<file path="src/rtl/dram_fifo_sync_pkg.sv">
// Shared definitions for the synchronous distributed-RAM FIFO and its memory.
//   clogb2     : ceil(log2(value)), used to size pointers and the occupancy count
//   FWFT_TRUE  : FWFT_MODE value selecting first-word-fall-through read
//   FWFT_FALSE : FWFT_MODE value selecting registered (latency 1) read
package dram_fifo_sync_pkg;

  localparam string FWFT_TRUE  = "true";
  localparam string FWFT_FALSE = "false";

  // Number of address bits needed to index 'value' entries (value >= 2).
  function automatic int clogb2(input int value);
    int r;
    r = 0;
    for (int i = 0; i < 31; i++) begin
      if ((1 << i) < value) r = i + 1;
    end
    return r;
  endfunction

endpackage

</file>
<file path="src/rtl/dram_sdp_sync.sv">
// Simple dual-port distributed RAM: synchronous write port, asynchronous read.
// Contents are not reset.
//   clk     : write clock
//   i_wen   : write enable
//   i_waddr : write address
//   i_wdata : write data
//   i_raddr : read address
//   o_rdata : read data, combinational from i_raddr
module dram_sdp_sync
  import dram_fifo_sync_pkg::*;
#(
  parameter int DATA_WIDTH = 24,
  parameter int DEPTH      = 32
) (
  input  logic                        clk,
  input  logic                        i_wen,
  input  logic [clogb2(DEPTH)-1:0]    i_waddr,
  input  logic [DATA_WIDTH-1:0]       i_wdata,
  input  logic [clogb2(DEPTH)-1:0]    i_raddr,
  output logic [DATA_WIDTH-1:0]       o_rdata
);

  logic [DATA_WIDTH-1:0] r_mem [DEPTH];

  always_ff @(posedge clk) begin
    if (i_wen) r_mem[i_waddr] <= i_wdata;
  end

  assign o_rdata = r_mem[i_raddr];

endmodule

</file>
<file path="src/rtl/dram_fifo_sync.sv">
// Synchronous FIFO built on a distributed-RAM simple dual-port memory.
// Full/empty are decided from registered state only, so a same-cycle read
// never frees a slot for a write at full and a same-cycle write never
// supplies data for a read at empty.
//   clk, rst                          : clock, async active-high reset
//   fifo_wen, fifo_din                : write request and data
//   fifo_ren, fifo_dout               : read/pop request and data
//   fifo_full, fifo_almost_full       : occupancy == DEPTH / >= ALMOST_FULL_TH
//   fifo_empty, fifo_almost_empty     : occupancy == 0 / <= ALMOST_EMPTY_TH
//   data_cnt                          : current occupancy
//   overflow, underflow               : one-cycle pulse after a rejected write/read
module dram_fifo_sync
  import dram_fifo_sync_pkg::*;
#(
  parameter int    DATA_WIDTH      = 24,
  parameter int    DEPTH           = 32,
  parameter string FWFT_MODE       = FWFT_FALSE,
  parameter int    ALMOST_FULL_TH  = DEPTH - 2,
  parameter int    ALMOST_EMPTY_TH = 2,
  parameter int    SIM_DELAY       = 1
) (
  input  logic                      clk,
  input  logic                      rst,
  input  logic                      fifo_wen,
  input  logic [DATA_WIDTH-1:0]     fifo_din,
  output logic                      fifo_full,
  output logic                      fifo_almost_full,
  input  logic                      fifo_ren,
  output logic [DATA_WIDTH-1:0]     fifo_dout,
  output logic                      fifo_empty,
  output logic                      fifo_almost_empty,
  output logic [clogb2(DEPTH):0]    data_cnt,
  output logic                      overflow,
  output logic                      underflow
);

  localparam int AW   = clogb2(DEPTH);
  localparam int CW   = AW + 1;
  localparam bit FWFT = (FWFT_MODE == FWFT_TRUE);

  // SIM_DELAY only models register update delay in simulation; synthesized
  // logic has no delay, so it is only range-checked here.
  if (DEPTH < 4 || (DEPTH & (DEPTH - 1)) != 0 || SIM_DELAY < 0 ||
      (FWFT_MODE != FWFT_TRUE && FWFT_MODE != FWFT_FALSE)) begin : g_param_err
    $error("dram_fifo_sync: illegal parameter value");
  end

  logic [AW-1:0]         r_wr_ptr, r_rd_ptr;
  logic [CW-1:0]         r_cnt, w_cnt_nxt;
  logic                  r_full, r_afull, r_empty, r_aempty, r_ovf, r_udf;
  logic                  w_wr_acc, w_rd_acc;
  logic [DATA_WIDTH-1:0] w_rdata;

  assign w_wr_acc = fifo_wen & ~r_full;
  assign w_rd_acc = fifo_ren & ~r_empty;

  always_comb begin
    w_cnt_nxt = r_cnt;
    case ({w_wr_acc, w_rd_acc})
      2'b10:   w_cnt_nxt = r_cnt + 1'b1;
      2'b01:   w_cnt_nxt = r_cnt - 1'b1;
      default: w_cnt_nxt = r_cnt;
    endcase
  end

  // Flags are registered from the next count so they line up with data_cnt.
  always_ff @(posedge clk or posedge rst) begin
    if (rst) begin
      r_wr_ptr <= '0;
      r_rd_ptr <= '0;
      r_cnt    <= '0;
      r_full   <= 1'b0;
      r_afull  <= 1'b0;
      r_empty  <= 1'b1;
      r_aempty <= 1'b1;
      r_ovf    <= 1'b0;
      r_udf    <= 1'b0;
    end else begin
      if (w_wr_acc) r_wr_ptr <= r_wr_ptr + 1'b1;
      if (w_rd_acc) r_rd_ptr <= r_rd_ptr + 1'b1;
      r_cnt    <= w_cnt_nxt;
      r_full   <= (w_cnt_nxt == CW'(DEPTH));
      r_afull  <= (w_cnt_nxt >= CW'(ALMOST_FULL_TH));
      r_empty  <= (w_cnt_nxt == '0);
      r_aempty <= (w_cnt_nxt <= CW'(ALMOST_EMPTY_TH));
      r_ovf    <= fifo_wen & r_full;
      r_udf    <= fifo_ren & r_empty;
    end
  end

  dram_sdp_sync #(
    .DATA_WIDTH (DATA_WIDTH),
    .DEPTH      (DEPTH)
  ) u_mem (
    .clk     (clk),
    .i_wen   (w_wr_acc),
    .i_waddr (r_wr_ptr),
    .i_wdata (fifo_din),
    .i_raddr (r_rd_ptr),
    .o_rdata (w_rdata)
  );

  if (FWFT) begin : g_fwft
    // Head word is always visible; a pop advances the read pointer.
    assign fifo_dout = w_rdata;
  end else begin : g_std
    logic [DATA_WIDTH-1:0] r_dout;
    always_ff @(posedge clk or posedge rst) begin
      if (rst)           r_dout <= '0;
      else if (w_rd_acc) r_dout <= w_rdata;
    end
    assign fifo_dout = r_dout;
  end

  assign fifo_full         = r_full;
  assign fifo_almost_full  = r_afull;
  assign fifo_empty        = r_empty;
  assign fifo_almost_empty = r_aempty;
  assign data_cnt          = r_cnt;
  assign overflow          = r_ovf;
  assign underflow         = r_udf;

endmodule

</file>
<file path="config.mk">
export PLATFORM = ihp-sg13g2
export DESIGN_NAME = dram_fifo_sync
export DESIGN_NICKNAME = d
export VERILOG_FILES = /design/src/rtl/dram_fifo_sync_pkg.sv /design/src/rtl/dram_sdp_sync.sv /design/src/rtl/dram_fifo_sync.sv
export SDC_FILE = /design/constraint.sdc
export NUM_CORES = 1
export LEC_CHECK = 0
export BUFFER_PORTS_ARGS = -buffer_cell sg13g2_buf_2
export CAP_MARGIN = 15
export CORE_MARGIN = 24
export CORE_UTILIZATION = 56
export DETAILED_ROUTE_END_ITERATION = 10
export MAX_ROUTING_LAYER = Metal4
export PLACE_DENSITY = 0.89
export SYNTH_ARGS = -nofsm -noshare
export SYNTH_HDL_FRONTEND = slang
export SYNTH_HIERARCHICAL = 1
export SYNTH_SLANG_ARGS = --single-unit
</file>
<file path="constraint.sdc">
create_clock -name clk -period 1.2 [get_ports clk]
set_input_delay 0.12 -clock clk [delete_from_list [all_inputs] [get_ports clk]]
set_output_delay 0.12 -clock clk [all_outputs]
set_load 0.02 [all_outputs]
</file>
==> metrics.json, run 1 <==
{
  "max_cap_viol_count": {"value": 0},
  "start_util": {"value": 0.5675},
  "synthDistinctLibCells": {"value": 40},
  "post-route-drc-count": {"value": 0},
  "cts.reportedPaths.clkPinSlew": {"value": 0.03, "unit": "ns"},
  "drt-total-wl": {"value": 189.9, "unit": "mm"},
  "power_frac_clock": {"value": 0.204},
  "tritoncts": {"value": "built"},
  "synth_top_area_frac": {"value": 0.5612},
  "place.detailed.instances": {"value": 3386},
  "main_flop_type_after_synthesis": {"value": "sg13g2_dfrbpq_1"},
  "setup_viol": {"value": 798},
  "timing_hold_violations_final": {"value": 0},
  "finClkSkew": {"value": 0.03148, "unit": "ns"},
  "detail_route.wl_per_cell": {"value": 52.33, "unit": "µm"},
  "max_slew.worst_pin.slew": {"value": 0.3781, "unit": "ns"},
  "p_comb_frac": {"value": 0.308},
  "synth.avg_cell_area": {"value": 30.33, "unit": "µm²"},
  "fp.dieArea": {"value": 163400, "unit": "µm²"},
  "fin_nets": {"value": 3647},
  "hp-start": {"value": "fifo_din[6]"},
  "synthesis.instances": {"value": 2343},
  "postLayoutSetupSlackWorst": {"value": -0.4213, "unit": "ns"},
  "tightest_slew_margin_relative_to_the_limit": {"value": 0.8492},
  "insertion_delay": {"value": 0.38, "unit": "ns"},
  "power.share.switching": {"value": 0.2415},
  "yosys_register_bits": {"value": 814},
  "critical_path_rt": {"value": 1.42, "unit": "ns"},
  "clockBufferDepth": {"value": 3},
  "area_growth_syn_to_layout": {"value": 26.83, "unit": "%"},
  "antenna_violating_nets_left": {"value": 0},
  "clock_tree.root_cell": {"value": "sg13g2_buf_16"},
  "synth_area_leaders": {"value": "sg13g2_dfrbpq_1 (56%), sg13g2_mux2_1 (21%), sg13g2_mux4_1 (12%)"},
  "synth_warn": {"value": 4},
  "num_tap_cells": {"value": 0},
  "count_of_inserted_antenna_diode_cells": {"value": 0},
  "critical_path.startpoint": {"value": "r_rd_ptr[2]"},
  "hp-class": {"value": "in2reg"},
  "total_global_route_track_usage": {"value": 0.1885},
  "rrSetupSlack": {"value": -0.42, "unit": "ns"},
  "first_global_vias": {"value": 26158},
  "core_area": {"value": 125200, "unit": "µm²"},
  "post-synth-top-area-cell": {"value": "sg13g2_dfrbpq_1"},
  "initialDrtViolationCount": {"value": 2888},
  "drt-pass1-iter-count": {"value": 5},
  "dpl.hpwl": {"value": 100.4, "unit": "mm"},
  "numClockSinks": {"value": 814},
  "maximum_fanout_count_along_the_critical_path": {"value": 7},
  "synth.area.mux_share": {"value": 0.3318},
  "vias": {"value": 26841},
  "grt_max_degree": {"value": 17},
  "failed_checks": {"value": "max-fanout violations, negative setup slack"},
  "worst_voltage_drop_across_the_vdd_grid": {"value": 10940, "unit": "µV"},
  "num_rows": {"value": 93},
  "grt_overflow_total": {"value": 0},
  "regToRegStartpoint": {"value": "r_rd_ptr[2]"},
  "synthSimpleGateAreaFrac": {"value": 0.01647},
  "die_width": {"value": 404.2, "unit": "µm"},
  "antenna_found_initial": {"value": 0},
  "placement.io_buffers": {"value": 63},
  "timing.critical_path.arrival": {"value": 1.84, "unit": "ns"},
  "utilization": {"value": 0.7197},
  "status": {"value": "finished with violations"},
  "drv_slew": {"value": 0},
  "power_report.internal_total": {"value": 90.98, "unit": "mW"},
  "number_of_vias_per_cell_after_detailed_routing": {"value": 7.398},
  "main_combinational_cell_family_by_area_after_synthesis": {"value": "multiplexers"},
  "rr_endpoint": {"value": "fifo_dout[15]"},
  "final_cells": {"value": 3628},
  "timing.reg2reg.worst_path_depth": {"value": 8},
  "timing.final.crit_share": {"value": 1.351},
  "category_of_the_worst_setup_path_launch_point": {"value": "flip-flop"},
  "synth.yosys.seq_area_share": {"value": 0.5612},
  "power_frac_seq": {"value": 0.488},
  "period_minus_slack": {"value": 1.621, "unit": "ns"},
  "grt_pass1_wl": {"value": 248.3, "unit": "mm"},
  "synth_compound_area_frac": {"value": 0.005997},
  "crit_type": {"value": "reg2reg"},
  "drv_fanout": {"value": 1},
  "setup_repair_after_global_routing_missed_its_margin": {"value": "yes"},
  "netSwitchingPower": {"value": 28.97, "unit": "mW"},
  "synth_xor_area_frac": {"value": 0.003473},
  "endpoint": {"value": "fifo_dout[15]"},
  "layout-drive-gt1-share": {"value": 0.1745},
  "gp_congestion": {"value": 0.6393},
  "endpoint_kind": {"value": "flip-flop"},
  "pwr_density_cell": {"value": 1331, "unit": "nW/µm²"},
  "clock_tree.htree_level_count": {"value": 4},
  "die_height": {"value": 404.2, "unit": "µm"},
  "boundaryPins": {"value": 64},
  "timing.fmax": {"value": 616.8, "unit": "MHz"},
  "synth.cell_area": {"value": 71050, "unit": "µm²"},
  "numCtsBuffers": {"value": 119},
  "p_leak": {"value": 3227, "unit": "nW"}
}
[placed cells by master (no fill, tap or decap), types with 10 or more instances in the layout]
master / instances
sg13g2_nor2_2: 30
sg13g2_o21ai_1: 15
sg13g2_tiehi: 768
sg13g2_mux4_1: 221
sg13g2_buf_4: 18
sg13g2_mux2_1: 825
sg13g2_nand2_1: 12
sg13g2_mux2_2: 10
sg13g2_buf_1: 215
sg13g2_nand2b_1: 12
sg13g2_buf_16: 270
sg13g2_dfrbpq_1: 810
sg13g2_xnor2_1: 16
sg13g2_buf_2: 122
sg13g2_buf_8: 147
sg13g2_inv_1: 13
sg13g2_dlygate4sd3_1: 19
[power groups by stage]
stage          Clock, mW  Sequential (mW)  Combinational [mW]
2_1_floorplan          0             55.6                24.5
3_3_place_gp           0             56.9                29.3
3_5_place_dp           0             57.4                30.1
4_1_cts             23.7             57.4                33.6
5_1_grt             25.1             59.1                38.1
6_report            24.4             58.6                37.0
[how the worst min path moves through the flow]
stage | cells after the start | to | slack [ns]
3_5_place_dp | 1 | underflow | 0.27
2_1_floorplan | 1 | overflow | 0.21
4_1_cts | 2 | u_mem/r_mem[15][5] | 0.0008
6_report | 2 | u_mem/r_mem[2][6] | 0.04
3_3_place_gp | 1 | underflow | 0.26
5_1_grt | 2 | u_mem/r_mem[2][6] | -0.13
[routing by layer]
metal | vias up | global-route usage | wire [µm]
Metal5 | - | - | 0
Metal4 | 0 | 0.02353 | 21550
Metal3 | 2008 | 0.1887 | 71170
Metal2 | 13536 | 0.3531 | 97140
Metal1 | 11297 | - | -
[cells in the mapped netlist (6+ instances only)]
master           count
sg13g2_o21ai_1      15
sg13g2_buf_4        29
sg13g2_dfrbpq_1    814
sg13g2_nand2b_1     13
sg13g2_mux4_1      221
sg13g2_buf_16       54
sg13g2_buf_1        98
sg13g2_buf_8        83
sg13g2_a22oi_1       8
sg13g2_inv_1        17
sg13g2_xnor2_1      16
sg13g2_a221oi_1      6
sg13g2_nand3_1       8
sg13g2_and2_1        8
sg13g2_nor2_2       11
sg13g2_nand2_1      12
sg13g2_nor2_1       27
sg13g2_buf_2        10
sg13g2_mux2_1      831
sg13g2_a21oi_1      10
[worst max-delay path, cell delays in order (launching register included)]
cell	delay, ns
sg13g2_dfrbpq_2	0.24
sg13g2_buf_8	0.11
sg13g2_buf_16	0.09
sg13g2_buf_8	0.09
sg13g2_mux4_1	0.27
sg13g2_nand2b_1	0.12
sg13g2_o21ai_1	0.10
sg13g2_a221oi_1	0.27
sg13g2_mux2_1	0.19
[per-stage QoR]
step	worst slack, ns	instance area, µm²	TNS [ns]	power (mW)	hold WS (ns)
2_1_floorplan	-0.09015	76790	-10.28	80.06	0.2065
3_3_place_gp	-0.2795	79020	-121.08	86.22	0.2635
3_5_place_dp	-0.5550	79050	-119.31	87.44	0.2671
4_1_cts	-0.2394	89000	-108.37	114.7	0.0008198
5_1_grt	-0.5673	90120	-270.55	122.3	-0.1337
6_report	-0.4213	90120	-185.88	120.0	0.04370
[layout make-up]
| class | instances | area (µm²) |
|---|---|---|
| Clock inverter | 1 | 7.258 |
| Fill cell | 4135 | 35090 |
| Clock buffer | 129 | 5851 |
| Sequential cell | 814 | 39880 |
| Timing Repair Buffer | 662 | 13100 |
| Tie cell | 768 | 5574 |
| Inverter | 20 | 136.1 |
| Multi-Input combinational cell | 1234 | 25560 |
[cell families (layout without fill, tap and decap cells)]
| kind of cell | count (synthesis) | after routing |
|---|---|---|
| mux | 1056 | 1056 |
| flops | 814 | 814 |
| buf+inv | 294 | 812 |
| simple gates | 120 | 120 |
| compound gates | 41 | 41 |
| xor+xnor | 17 | 17 |
| other cells | 1 | 768 |
[flip-flops by register name, indices dropped and copies added (netlist names), 5 cells and up]
| name | count |
|---|---|
| data_cnt | 6 |
| fifo_dout | 24 |
| r_rd_ptr | 5 |
| r_wr_ptr | 5 |
| u_mem/r_mem | 768 |
[timing repair]
action                                 4_1_cts  5_1_grt
resized for setup                          276       65
setup endpoints to repair                  799      804
endpoints found under the hold margin       39        4
hold buffers                                16        3
pin swaps                                   35       22
setup buffers                               51       50
(Power assumes the default switching activity.)
==> inputs of run 2 (changes only) <==
--- a/config.mk
+++ b/config.mk
@@ -11,8 +11,9 @@
 export CORE_UTILIZATION = 56
 export DETAILED_ROUTE_END_ITERATION = 10
 export MAX_ROUTING_LAYER = Metal4
-export PLACE_DENSITY = 0.89
+export PLACE_DENSITY = 0.87
 export SYNTH_ARGS = -nofsm -noshare
 export SYNTH_HDL_FRONTEND = slang
 export SYNTH_HIERARCHICAL = 1
 export SYNTH_SLANG_ARGS = --single-unit
+export TNS_END_PERCENT = 10
==> run 2 against run 1 <==
Net effect:
- the run still ends with max-fanout violations, negative setup slack unresolved
- clock power decreased by 2%
- via count decreased by 8.6%
- fmax increased by 5.4%
- worst hold slack improved by 0.0090 ns
- sequential cell count unchanged
- die area unchanged
- non-clock buffer count decreased by 44
- total power decreased by 3.1%
- core utilization decreased by 1.7 points
- critical path depth increased by 3
==> metrics.json, run 2 (same netlist as run 1, synthesis figures left out) <==
{
  "num_tap_cells": {"value": 0},
  "most-common-layout-cells": {"value": "sg13g2_mux2_1 (831), sg13g2_dfrbpq_1 (810), sg13g2_tiehi (768)"},
  "endpoint_kind": {"value": "flip-flop"},
  "drv_fanout": {"value": 1},
  "critical_path_rt": {"value": 1.43, "unit": "ns"},
  "insertion_delay": {"value": 0.36, "unit": "ns"},
  "vias": {"value": 24546},
  "gp_congestion": {"value": 0.6227},
  "count_of_inserted_antenna_diode_cells": {"value": 0},
  "final_cells": {"value": 3584},
  "fillCellCount": {"value": 4438},
  "clockBufferDepth": {"value": 3},
  "number_of_vias_per_cell_after_detailed_routing": {"value": 6.849},
  "multi_input_area": {"value": 25530, "unit": "µm²"},
  "period_minus_slack": {"value": 1.539, "unit": "ns"},
  "largest-register": {"value": "u_mem/r_mem"},
  "first_global_vias": {"value": 25324},
  "die_width": {"value": 404.2, "unit": "µm"},
  "fin_nets": {"value": 3603},
  "num_rows": {"value": 93},
  "grt_overflow_total": {"value": 0},
  "tightest_slew_margin_relative_to_the_limit": {"value": 0.8578},
  "worst_voltage_drop_across_the_vdd_grid": {"value": 30500, "unit": "µV"},
  "area_growth_syn_to_layout": {"value": 23.85, "unit": "%"},
  "max_cap_viol_count": {"value": 0},
  "clock_tree.htree_level_count": {"value": 4},
  "core_area": {"value": 125200, "unit": "µm²"},
  "drt-pass1-iter-count": {"value": 5},
  "numCtsBuffers": {"value": 119},
  "hp-start": {"value": "fifo_din[22]"},
  "finClkSkew": {"value": 0.01149, "unit": "ns"},
  "hp-class": {"value": "in2reg"},
  "place.detailed.instances": {"value": 3386},
  "mostFrequentLayoutCell": {"value": "sg13g2_mux2_1"},
  "fp.dieArea": {"value": 163400, "unit": "µm²"},
  "antenna_found_initial": {"value": 0},
  "die_height": {"value": 404.2, "unit": "µm"},
  "seq_area": {"value": 39880, "unit": "µm²"},
  "setup_repair_after_global_routing_missed_its_margin": {"value": "yes"},
  "start_util": {"value": 0.5675},
  "groute.layer.metal4.usage": {"value": 0.01201},
  "worst_setup_slack_post_dpl": {"value": -0.3081, "unit": "ns"},
  "timing_hold_violations_final": {"value": 0},
  "numClockSinks": {"value": 814},
  "failed_checks": {"value": "max-fanout violations, negative setup slack"},
  "post-route-drc-count": {"value": 0},
  "regToRegStartpoint": {"value": "fifo_full"},
  "crit_type": {"value": "reg2reg"},
  "maximum_fanout_count_along_the_critical_path": {"value": 8},
  "grt_max_degree": {"value": 17},
  "drv_slew": {"value": 0},
  "antenna_violating_nets_left": {"value": 0},
  "status": {"value": "finished with violations"},
  "clock_tree.root_cell": {"value": "sg13g2_buf_16"},
  "dpl.hpwl": {"value": 103.8, "unit": "mm"},
  "grt_util_metal3": {"value": 0.1781},
  "detail_route.wl_per_cell": {"value": 44.77, "unit": "µm"},
  "initialDrtViolationCount": {"value": 1914},
  "max_slew.worst_pin.slew": {"value": 0.3565, "unit": "ns"},
  "drt-total-wl": {"value": 160.4, "unit": "mm"},
  "timing.fmax": {"value": 649.9, "unit": "MHz"},
  "grt_pass1_wl": {"value": 226.3, "unit": "mm"},
  "boundaryPins": {"value": 64},
  "timing.critical_path.arrival": {"value": 1.77, "unit": "ns"},
  "busiest_layer": {"value": "Metal2"},
  "setup_viol": {"value": 797},
  "layout-drive-gt1-share": {"value": 0.1655},
  "critical_path.startpoint": {"value": "fifo_full"},
  "total_global_route_track_usage": {"value": 0.1678},
  "category_of_the_worst_setup_path_launch_point": {"value": "flip-flop"},
  "largest_register_ffs": {"value": 768},
  "postLayoutSetupSlackWorst": {"value": -0.3387, "unit": "ns"},
  "p_leak": {"value": 3265, "unit": "nW"},
  "metal2_grt_util": {"value": 0.3107},
  "cts.reportedPaths.clkPinSlew": {"value": 0.03, "unit": "ns"},
  "pwr_density_cell": {"value": 1321, "unit": "nW/µm²"},
  "placement.io_buffers": {"value": 63},
  "tritoncts": {"value": "built"},
  "timing.final.crit_share": {"value": 1.282}
}
==> run 2: cell types whose count changed in the layout (fill, tap and decap cells not counted), sizes merged <==
cell         before  now
dlygate4sd3      19   23
buf             772  724
==> run 2: worst paths after layout <==
| kind | endpoint | slack (ns) | cells past startpoint |
|---|---|---|---|
| setup reg to reg | u_mem/r_mem[26][5] | -0.34 | 11 |
| max in group asynchronous | fifo_dout[20] | 0.69 | 4 |
| min in group asynchronous | r_wr_ptr[1] | 0.08 | 3 |
| hold / removal | u_mem/r_mem[12][22] | 0.05 | 2 |
| setup / recovery | u_mem/r_mem[26][5] | -0.34 | 11 |
| hold reg to reg | underflow | 0.29 | 1 |
==> run 2: stage by stage <==
stage	setup TNS (ns)	util	hold WS [ns]	cell area, µm²	total power, mW
global route	-230.08	0.7028	0.002551	88000	119.1
detailed placement	-142.81	0.6330	0.2721	79250	88.13
floorplan	-14.58	-	0.2065	76640	79.90
CTS	-138.17	0.6961	0.0007824	87150	114.1
finish	-185.45	0.7028	0.05271	88000	116.2
global placement	-126.46	0.6330	0.2614	79250	86.51
==> run 2: critical path, stage by stage (launching register included) <==
cell	delay, ns
sg13g2_dfrbpq_2	0.18
sg13g2_nand2b_2	0.12
sg13g2_buf_8	0.09
sg13g2_inv_8	0.03
sg13g2_nor2b_2	0.14
sg13g2_nand2_2	0.17
sg13g2_buf_1	0.11
sg13g2_buf_1	0.08
sg13g2_nor2_2	0.09
sg13g2_buf_8	0.13
sg13g2_buf_8	0.10
sg13g2_mux2_1	0.16
==> run 2: timing repair <==
| action | CTS | global route |
|---|---|---|
| pin swaps | 24 | 12 |
| endpoints found under the setup margin | 797 | 804 |
| gates resized for setup | 163 | 69 |
| endpoints found under the hold margin | 45 | 2 |
| setup buffers | 33 | 14 |
| hold buffers | 22 | 1 |
==> run 2: area by class of cell <==
class | count | share of cell area
clock buffer | 129 | 0.06650
clock inverter | 1 | 0.00008248
inverter | 20 | 0.001505
multi-input combinational | 1234 | 0.2901
sequential | 814 | 0.4532
tie | 768 | 0.06334
timing repair buffer | 618 | 0.1252
==> run 2: report_power, final <==
part / internal, mW / switching, mW / total (mW)
Sequential: 52.6 / 5.20 / 57.8
Combinational: 21.8 / 12.8 / 34.6
Clock: 15.6 / 8.23 / 23.8
==> run 2: per-layer routing <==
metal,wire length (µm),up-vias
Metal4,10610,0
Metal5,0,-
Metal3,64000,1138
Metal2,85830,12163
Metal1,-,11245
